--- config.mk ---
export PLATFORM = ihp-sg13g2
export DESIGN_NAME = multicycle_control_fsm
export DESIGN_NICKNAME = d
export VERILOG_FILES = /design/src/rtl/multicycle_control_fsm.sv
export SDC_FILE = /design/constraint.sdc
export NUM_CORES = 1
export LEC_CHECK = 0
export ABC_CLOCK_PERIOD_IN_PS = 1400
export BUFFER_PORTS_ARGS = -buffer_cell sg13g2_buf_2
export CORE_AREA = 22 22 87 153
export CTS_BUF_LIST = sg13g2_buf_4
export DETAILED_ROUTE_END_ITERATION = 16
export DIE_AREA = 0 0 109 175
export GPL_TIMING_DRIVEN = 1
export MAX_ROUTING_LAYER = Metal4
export PLACE_DENSITY = 0.75
export SLEW_MARGIN = 0
export SYNTH_ARGS = -nofsm -noshare
export SYNTH_HDL_FRONTEND = slang
export SYNTH_SLANG_ARGS = --single-unit
--- constraint.sdc ---
create_clock -name clk -period 1.4 [get_ports clk]
set_clock_uncertainty 0.05 [all_clocks]
set_input_delay 0 -clock clk [delete_from_list [all_inputs] [get_ports clk]]
set_output_delay 0 -clock clk [all_outputs]
set_load 0.1 [all_outputs]
--- src/rtl/multicycle_control_fsm.sv ---
// multicycle_control_fsm
//   Main control unit for a multicycle RV32I datapath. Steps each instruction
//   through fetch/decode/execute/memory/writeback, drives the datapath strobes
//   and mux selects, emits the ALUop class for the ALU control decoder, stalls
//   on mem_ready and counts retired instructions.
//
// Ports
//   clk, rst                 clock, synchronous active-high reset
//   opcode, funct3           instruction fields from the IR
//   zero                     ALU zero flag (branch resolution)
//   mem_ready                memory access completes this cycle
//   ALUop                    000 add, 001 branch, 010 load, 011 store, 100 R/I
//   pc_write, ir_write       PC / IR load enables
//   mem_read, mem_write      memory strobes
//   i_or_d                   memory address select (0=PC, 1=ALUOut)
//   alu_src_a, alu_src_b     ALU operand selects
//   mem_to_reg, pc_src       writeback / PC source selects
//   reg_write                register file write enable
//   illegal                  one-cycle pulse on unsupported opcode
//   state                    current state encoding (debug)
//   retired                  retired-instruction count, wraps
module multicycle_control_fsm #(
  parameter int unsigned CNT_W = 32
) (
  input  logic             clk,
  input  logic             rst,
  input  logic [6:0]       opcode,
  input  logic [2:0]       funct3,
  input  logic             zero,
  input  logic             mem_ready,
  output logic [2:0]       ALUop,
  output logic             pc_write,
  output logic             ir_write,
  output logic             mem_read,
  output logic             mem_write,
  output logic             i_or_d,
  output logic             alu_src_a,
  output logic [1:0]       alu_src_b,
  output logic             mem_to_reg,
  output logic             pc_src,
  output logic             reg_write,
  output logic             illegal,
  output logic [3:0]       state,
  output logic [CNT_W-1:0] retired
);

  typedef enum logic [3:0] {
    S_FETCH    = 4'd0,
    S_DECODE   = 4'd1,
    S_MEMADR   = 4'd2,
    S_MEMREAD  = 4'd3,
    S_MEMWB    = 4'd4,
    S_MEMWRITE = 4'd5,
    S_EXECUTE  = 4'd6,
    S_ALUWB    = 4'd7,
    S_BRANCH   = 4'd8,
    S_ILLEGAL  = 4'd9
  } state_e;

  localparam logic [6:0] OP_LOAD   = 7'b0000011;
  localparam logic [6:0] OP_STORE  = 7'b0100011;
  localparam logic [6:0] OP_R      = 7'b0110011;
  localparam logic [6:0] OP_I      = 7'b0010011;
  localparam logic [6:0] OP_BRANCH = 7'b1100011;

  state_e           state_q, state_d;
  logic [CNT_W-1:0] retired_q;
  logic             retire;

  always_ff @(posedge clk) begin
    if (rst) begin
      state_q   <= S_FETCH;
      retired_q <= '0;
    end else begin
      state_q <= state_d;
      if (retire) retired_q <= retired_q + CNT_W'(1);
    end
  end

  always_comb begin
    state_d    = state_q;
    retire     = 1'b0;
    ALUop      = 3'b000;
    pc_write   = 1'b0;
    ir_write   = 1'b0;
    mem_read   = 1'b0;
    mem_write  = 1'b0;
    i_or_d     = 1'b0;
    alu_src_a  = 1'b0;
    alu_src_b  = 2'b00;
    mem_to_reg = 1'b0;
    pc_src     = 1'b0;
    reg_write  = 1'b0;
    illegal    = 1'b0;

    unique case (state_q)
      S_FETCH: begin
        mem_read  = 1'b1;
        alu_src_b = 2'b01;
        ir_write  = mem_ready;
        pc_write  = mem_ready;
        state_d   = mem_ready ? S_DECODE : S_FETCH;
      end
      S_DECODE: begin
        // Precompute the branch target into ALUOut while the opcode decodes.
        alu_src_b = 2'b10;
        case (opcode)
          OP_LOAD, OP_STORE: state_d = S_MEMADR;
          OP_R, OP_I:        state_d = S_EXECUTE;
          OP_BRANCH:         state_d = S_BRANCH;
          default:           state_d = S_ILLEGAL;
        endcase
      end
      S_MEMADR: begin
        alu_src_a = 1'b1;
        alu_src_b = 2'b10;
        if (opcode == OP_STORE) begin
          ALUop   = 3'b011;
          state_d = S_MEMWRITE;
        end else begin
          ALUop   = 3'b010;
          state_d = S_MEMREAD;
        end
      end
      S_MEMREAD: begin
        mem_read = 1'b1;
        i_or_d   = 1'b1;
        state_d  = mem_ready ? S_MEMWB : S_MEMREAD;
      end
      S_MEMWB: begin
        reg_write  = 1'b1;
        mem_to_reg = 1'b1;
        state_d    = S_FETCH;
        retire     = 1'b1;
      end
      S_MEMWRITE: begin
        mem_write = 1'b1;
        i_or_d    = 1'b1;
        if (mem_ready) begin
          state_d = S_FETCH;
          retire  = 1'b1;
        end
      end
      S_EXECUTE: begin
        alu_src_a = 1'b1;
        ALUop     = 3'b100;
        alu_src_b = (opcode == OP_I) ? 2'b10 : 2'b00;
        state_d   = S_ALUWB;
      end
      S_ALUWB: begin
        reg_write = 1'b1;
        state_d   = S_FETCH;
        retire    = 1'b1;
      end
      S_BRANCH: begin
        alu_src_a = 1'b1;
        ALUop     = 3'b001;
        pc_src    = 1'b1;
        pc_write  = ((funct3 == 3'b000) && zero) || ((funct3 == 3'b001) && !zero);
        state_d   = S_FETCH;
        retire    = 1'b1;
      end
      S_ILLEGAL: begin
        illegal = 1'b1;
        state_d = S_FETCH;
      end
      default: state_d = S_FETCH;
    endcase

    // Reset overrides every strobe, even mid-access.
    if (rst) begin
      ALUop      = 3'b000;
      pc_write   = 1'b0;
      ir_write   = 1'b0;
      mem_read   = 1'b0;
      mem_write  = 1'b0;
      i_or_d     = 1'b0;
      alu_src_a  = 1'b0;
      alu_src_b  = 2'b00;
      mem_to_reg = 1'b0;
      pc_src     = 1'b0;
      reg_write  = 1'b0;
      illegal    = 1'b0;
    end
  end

  assign state   = state_q;
  assign retired = retired_q;

endmodule

After elaboration in Yosys (flattened, before gate mapping)
Cells that the tools add are included.
Word-level totals
  register bits: 36
  input bits: 14
  output and inout bits: 51
Cells by class
  add/subtract/negate cells: 1
  equality and inequality tests: 16
  multiplexer cells: 34
  reductions and logical operators: 14
Operators with widths (number)
  $add 32x1->32 const B: 1
  $pmux 4 s6: 1
  $mux 1: 22
  $eq 4x3->1 const B: 4
  $eq 7x6->1 const B: 2
  $pmux 4 s3: 1
  $reduce_or 2->1: 6
  $mux 3: 3
  $pmux 3 s3: 1
  $eq 4x2->1 const B: 2
  $eq 4x4->1 const B: 2
  $eq 7x2->1 const B: 1
  $eq 7x5->1 const B: 1
  $eq 7x7->1 const B: 1
  $pmux 2 s3: 1
  $reduce_or 3->1: 2
  $eq 4x1->1 const B: 1
  $logic_not 4->1: 1
  $mux 2: 2
  $mux 4: 1
  $pmux 1 s2: 2
  $eq 3x1->1 const B: 1
  $logic_not 3->1: 1
  $logic_and 1x1->1: 2
  3 further kinds: 3

Depth between registers and ports, before layout
Gate-level depths: netlist (run 1).
  depth in word-level cells: 5
  mapped depth: 8
  mapped depth without buffers: 5

Worst setup path after synthesis (run 1)
OpenSTA, ideal clock, no wires.
  path type: flip-flop to output port
  start: reg state_q[0] (netlist: state[0])
  end: out pc_write
  data arrival time: 2.363 ns
  data required time: 1.350 ns
  setup slack: -1.013 ns
  stages on the path, launching flop included: 7
  buffers on the path: 1
  cell sequence: dfrbpq_1 -> buf_8 -> nor2_1 -> nand2b_1 -> nor2_1 -> and2_1 -> or2_1
Between the ends
  word-level cells in the longest chain between the ends: 3
Ends and longest elaborated chain
  start, declared: RTL line 66  | state_e state_q, state_d;
  start signal, assigned: RTL line 75  | state_q <= state_d;
  $eq 4x4->1 or $logic_not 4->1 (tied branches): RTL line 96  | unique case (state_q)
  $pmux 1 s2 (*): RTL line 96
  $mux 1 (*): RTL line 171  | if (rst) begin
  end, declared: RTL line 32  | output logic pc_write,
Mark *: on every way between the ends. The rest lies on a longest branch, timed or not.

Worst setup path after layout (run 1)
  start: reg state_q[0] (netlist: state[0])
  end: reg retired_q[19] (netlist: retired[19])
Between the ends
  word-level cells in the longest chain between the ends: 3
Ends and longest elaborated chain
  $eq 4x4->1 or $eq 4x3->1 (tied branches): RTL line 96
  $reduce_or 3->1 (no source line)
  $pmux 1 s2 (*): RTL line 96
  end signal, assigned: RTL line 76  | if (retire) retired_q <= retired_q + CNT_W'(1);
  end, declared: RTL line 67  | logic [CNT_W-1:0] retired_q;
Marks and branches as above.
A chain may end at the register's enable or synchronous reset.

==> flow_summary_export.csv, run 1 <==
group,metric,value,unit
run_status,status,"finished clean",
setup_path,path_class,"reg2reg",
run,cap_violations,0,
logic_synthesis,ys_top_cells_by_area,"dfrbpq_1, o21ai_1, or3_1",
global_route,grt.overflow.total,0,
sta,setup_violations,0,
sta,worst_slack,0.0794,ns
logic_synthesis,synth-seq-cells,36,
final_layout,area_growth,30.5,%
setup_path,critPathRequiredTime,1.45,ns
logic_synthesis,synth_cells,270,
sta,slew_viol_final,0,
setup_path,slowest_delay,0.23,ns
power,power_density,399,nW/um2
clocking,htreeDepth,3,
route,num_vias,2186,
sta,period_needed,1.32,ns
die,fp-row-count,34,
logic_synthesis,synthFlopType,"dfrbpq_1",
global_route,antenna_found_initial,0,
setup_path,start_kind,"register",
setup_path,cp_cell_sequence,"nor2b_2 -> a22oi_1 -> a21o_1 -> buf_2 -> or3_1 -> a21oi_1",
logic_synthesis,synth_top_area_frac,0.438,
global_route,grt_pass1_vias,2109,
die,dieArea,19100,um2
final_layout,drive_gt1_frac,0.310,
die,boundaryPins,65,
die,die_h,175,um
final_layout,num_antenna_cells,0,
clocking,clockBufferDepth,2,
setup_path,reg2reg_depth,6,
power,irDropWorstVdd,6240,uV
setup_path,critical-path-slowest-cell,"a21o_1",
sta,worst_pin_slew,0.255,ns
setup_path,crit_path_end_kind,"register",
hold_path,worstHoldPathType,"in2reg",
die,taps,0,
route,detail_route.wl_per_cell,22.0,um
die,die_w,109,um
final_layout,nNetsFinal,410,
logic_synthesis,ys_types,32,
sta,post-route-period-util,0.943,
final_layout,final_cell_mix,"buf_2, tiehi, o21ai_1, a21oi_1, dfrbpq_2",
sta,slew-limit-headroom,0.898,
clocking,clk_latency,0.23,ns
setup_path,cp_num_buf_inv,1,
route,drc,0,
sta,rsz0062_at_grt,"yes",
placement,hpwl,7150,um
placement,place_inst,380,
route,finalWirelength,8810,um
final_layout,stdcell_count,400,
clocking,root_buffer,"buf_4",
route,firstDrtPassIters,4,
clocking,cts_tree,"done",
setup_path,arrival,1.37,ns
clocking,path_clk_slew,0.04,ns
sta,hold_viol,0,
logic_synthesis,yosysTopAreaCell,"dfrbpq_1",
placement,gp_congestion,0.695,
route,drt_iter0_markers,163,
route,drt-vias-per-instance,5.47,
logic_synthesis,synth_area_per_cell,14.9,um2
clocking,cts_made_buffers,9,
die,coreArea,8330,um2
global_route,grt_first_pass_wirelength,13700,um
power,p_leak,0.214,uW
placement,post-place-ws,0.0612,ns
logic_synthesis,synth_area,4030,um2
placement,portBuffers,64,
logic_synthesis,yosys_warnings,1,
die,start_util,0.483,
route,detail-route-antenna-nets,0,
setup_path,cp_num_cells,6,
setup_path,critPathTopFamily,"compound AO/OA/AOI/OAI gates",
setup_path,cp_max_fo,8,
final_layout,layout_commonest_cell,"buf_2",
logic_synthesis,ys_seq_area_frac,0.438,
clocking,clock_sinks,36,
hold_path,hold_depth,4,
global_route,global_route.usage.total,0.0928,
sta,clock.fmax,757,MHz
final_layout,fin_util,0.631,
sta,fanout_violations,0,
global_route,grt_max_degree,9,
==> worst register-to-register path: stages, from the launching register on <==
cell and delay [ns]:
dfrbpq_2 0.21, nor2b_2 0.17, a22oi_1 0.15, a21o_1 0.23
buf_2 0.15, or3_1 0.16, a21oi_1 0.08
==> Yosys cell counts (5+ instances only) <==
library cell / count
nand4_1: 8
a21o_1: 6
nor2_1: 15
nand2_1: 23
or3_1: 24
nand3_1: 14
and2_1: 7
buf_2: 5
dfrbpq_1: 36
buf_1: 5
o21ai_1: 34
inv_1: 14
a21oi_1: 31
nor2b_1: 8
==> final timing paths <==
kind	startpoint	to	slack, ns
setup / recovery	state[0]	retired[19]	0.08
hold / removal	opcode[4]	state[2]	0.03
setup reg to reg	state[0]	retired[19]	0.08
hold reg to reg	retired[4]	retired[4]	0.27
==> layout make-up <==
type	count	area [um2]
clock buffer	9	131
fill	465	3070
tie	36	261
inverter	14	76.2
timing repair buffer	94	849
sequential	36	1820
clock inverter	6	32.7
multi-input combinational	205	2090
==> routing by layer <==
metal,GRT usage,wire length (um)
Metal5,-,0
Metal2,0.194,5230
Metal3,0.0861,3310
Metal4,0.00102,274
==> where the power goes <==
| group | switching, uW | internal, uW | total (uW) |
|---|---|---|---|
| logic | 144 | 50.7 | 194 |
| clock network | 245 | 248 | 493 |
| registers | 4.95 | 1400 | 1410 |
| total | 393 | 1700 | 2090 |
==> sequential cells by signal (all words and copies together), names as in the netlist <==
signal   cells
state        4
retired     32
==> cells by family (layout without fill, tap and decap cells) <==
logic type      count (synthesis)  in the layout  share of synthesized area
flops                          36             36                      0.438
buf+inv                        28            123                     0.0559
xor+xnor                        4              4                     0.0144
compound gates                 73             73                      0.172
simple gates                  127            127                      0.314
mux                             1              1                    0.00451
other cells                     1             36                    0.00180
==> what timing repair did <==
item	in CTS	in global routing
hold buffers	0	1
setup buffers	0	4
resized for setup	1	5
gates cloned	0	0
endpoints found under the setup margin	1	8
hold endpoints to repair	0	1
pin swaps	0	3
==> metrics by stage <==
step / hold slack (ns) / instance area [um2] / power (uW) / setup TNS, ns
4_1_cts: 0.00343 / 5170 / 2100 / 0
5_1_grt: 0.00930 / 5250 / 2170 / -0.0193
2_1_floorplan: 0.122 / 4420 / 1570 / -0.375
3_5_place_dp: 0.256 / 5000 / 1610 / 0
6_report: 0.0345 / 5250 / 2090 / 0
3_3_place_gp: 0.252 / 5000 / 1610 / 0
Power figures use the tool's default switching activity.
==> run 2: changes to the inputs <==
- PLACE_DENSITY: 0.75 -> default
- PLACE_DENSITY_LB_ADDON: default -> 0.25
==> flow_summary_export.csv, run 2 (synthesized netlist as in run 1, its figures left out) <==
group,metric,value,unit
route,finalWirelength,9260,um
global_route,grt.overflow.total,0,
setup_path,r2r_slack,0.10,ns
final_layout,nFillCells,487,
die,coreArea,8330,um2
die,die_w,109,um
setup_path,cp_cell_sequence,"dlygate4sd3_1 -> buf_2 -> buf_1 -> or2_1 -> nor4_2 -> buf_2",
clocking,clk_latency,0.23,ns
setup_path,path_class,"in2out",
sta,fanout_violations,0,
setup_path,arrival,1.28,ns
die,dieArea,19100,um2
placement,hpwl,7520,um
sta,rsz0062_at_grt,"no",
global_route,antenna_found_initial,0,
setup_path,critical-path-slowest-cell,"dlygate4sd3_1",
die,fp-row-count,34,
run,cap_violations,0,
clocking,htreeDepth,3,
placement,placed_cell_area,5020,um2
setup_path,regToRegEndpoint,"retired[27]",
route,drt_iter0_markers,152,
sta,slew_viol_final,0,
global_route,global_route.usage.total,0.0966,
clocking,cts_setup_buffers,0,
route,drt-vias-per-instance,5.52,
placement,gp_congestion,0.655,
hold_path,hold_depth,4,
route,firstDrtPassIters,4,
setup_path,start_kind,"primary input",
power,p_total,2110,uW
sta,timing.hold.ws,0.0504,ns
global_route,grt_first_pass_wirelength,14000,um
placement,portBuffers,64,
clocking,path_clk_slew,0.04,ns
sta,hold_viol,0,
setup_path,critPathRequiredTime,1.35,ns
setup_path,crit_path_end_kind,"output pin",
sta,slew-limit-headroom,0.901,
power,power_density,402,nW/um2
final_layout,final_cell_mix,"buf_2, tiehi, o21ai_1, a21oi_1, dfrbpq_2",
power,irDropWorstVdd,4340,uV
route,num_vias,2202,
final_layout,area_growth,30.0,%
sta,period_needed,1.33,ns
power,p_leak,0.209,uW
final_layout,num_antenna_cells,0,
sta,worst_pin_slew,0.249,ns
route,detail_route.wl_per_cell,23.2,um
final_layout,layout_commonest_cell,"buf_2",
die,start_util,0.483,
setup_path,cp_common_cell,"buf_2",
hold_path,worstHoldPathType,"in2reg",
route,wl_metal3,3080,um
route,wl_metal2,5790,um
final_layout,fin_util,0.628,
die,die_h,175,um
sta,clock.fmax,753,MHz
run_status,status,"finished clean",
clocking,clockBufferDepth,2,
die,boundaryPins,65,
setup_path,cp_max_fo,8,
die,taps,0,
setup_path,rr_startpoint,"retired[4]",
global_route,grt_max_degree,9,
clocking,clock_sinks,36,
clocking,root_buffer,"buf_4",
clocking,cts_made_buffers,9,
sta,setup_violations,0,
final_layout,drive_gt1_frac,0.308,
route,wl_metal4,391,um
clocking,cts_tree,"done",
hold_path,hold_start,"mem_ready",
final_layout,nNetsFinal,408,
hold_path,hold_end,"state[2]",
final_layout,largest_reg_flops,32,
setup_path,reg2reg_depth,6,
final_layout,design_area,5230,um2
sta,post-route-period-util,0.949,
global_route,grt_pass1_vias,2067,
setup_path,slowest_delay,0.37,ns
sta,tns,0,ns
route,detail-route-antenna-nets,0,
route,drc,0,
-- run 2: cell count changes in the layout (fill, tap and decap cells not counted), sizes merged --
| cell | delta |
|---|---|
| buf | -2 |
| inv | +1 |
-- run 2: how the worst max path moves through the flow --
stage,to,startpoint,slack [ns],depth (start not counted)
after global placement,retired[19],retired[4],0.09,6
final,mem_read,rst,0.07,6
after detailed placement,retired[20],retired[4],0.05,6
after floorplan,pc_write,state[1],-0.25,5
after global routing,retired[18],retired[11],0.006,6
after CTS,alu_src_b[1],state[0],0.02,6
-- run 2: critical path: cells and delay by family --
family / cells / cell delay, ns
and+or+nand+nor: 2 / 0.36
buffers and inverters: 4 / 0.91
-- run 2: per-stage QoR --
| stage | setup slack [ns] | std cells |
|---|---|---|
| 6_report | 0.0717 | 399 |
| 5_1_grt | 0.00625 | 399 |
| 4_1_cts | 0.0190 | 399 |
| 3_5_place_dp | 0.0482 | 382 |
| 3_3_place_gp | 0.0853 | 382 |
| 2_1_floorplan | -0.255 | 305 |
-- run 2: final cells by class --
cell class / instances / area [um2] / share of cell area
clock inverter: 7 / 38.1 / 0.00728
timing repair buffer: 92 / 822 / 0.157
sequential: 36 / 1820 / 0.347
clock buffer: 9 / 131 / 0.0250
tie: 36 / 261 / 0.0499
inverter: 14 / 76.2 / 0.0146
multi-input combinational: 205 / 2090 / 0.399
-- run 2: repair_timing --
action	4_1_cts	5_1_grt
resized for setup	0	8
endpoints found under the hold margin	5	0
hold buffers	1	0
endpoints found under the setup margin	0	14
-- run 2: report_power, final --
group | switching [uW] | internal, uW
sequential | 4.96 | 1400
clock | 255 | 250
combinational | 144 | 49.6
total | 404 | 1700
-- run 2: per-layer routing --
metal | part of all wire | global-route usage
Metal4 | 0.042 | 0.00688
Metal5 | 0 | -
Metal2 | 0.63 | 0.215
Metal3 | 0.33 | 0.0758
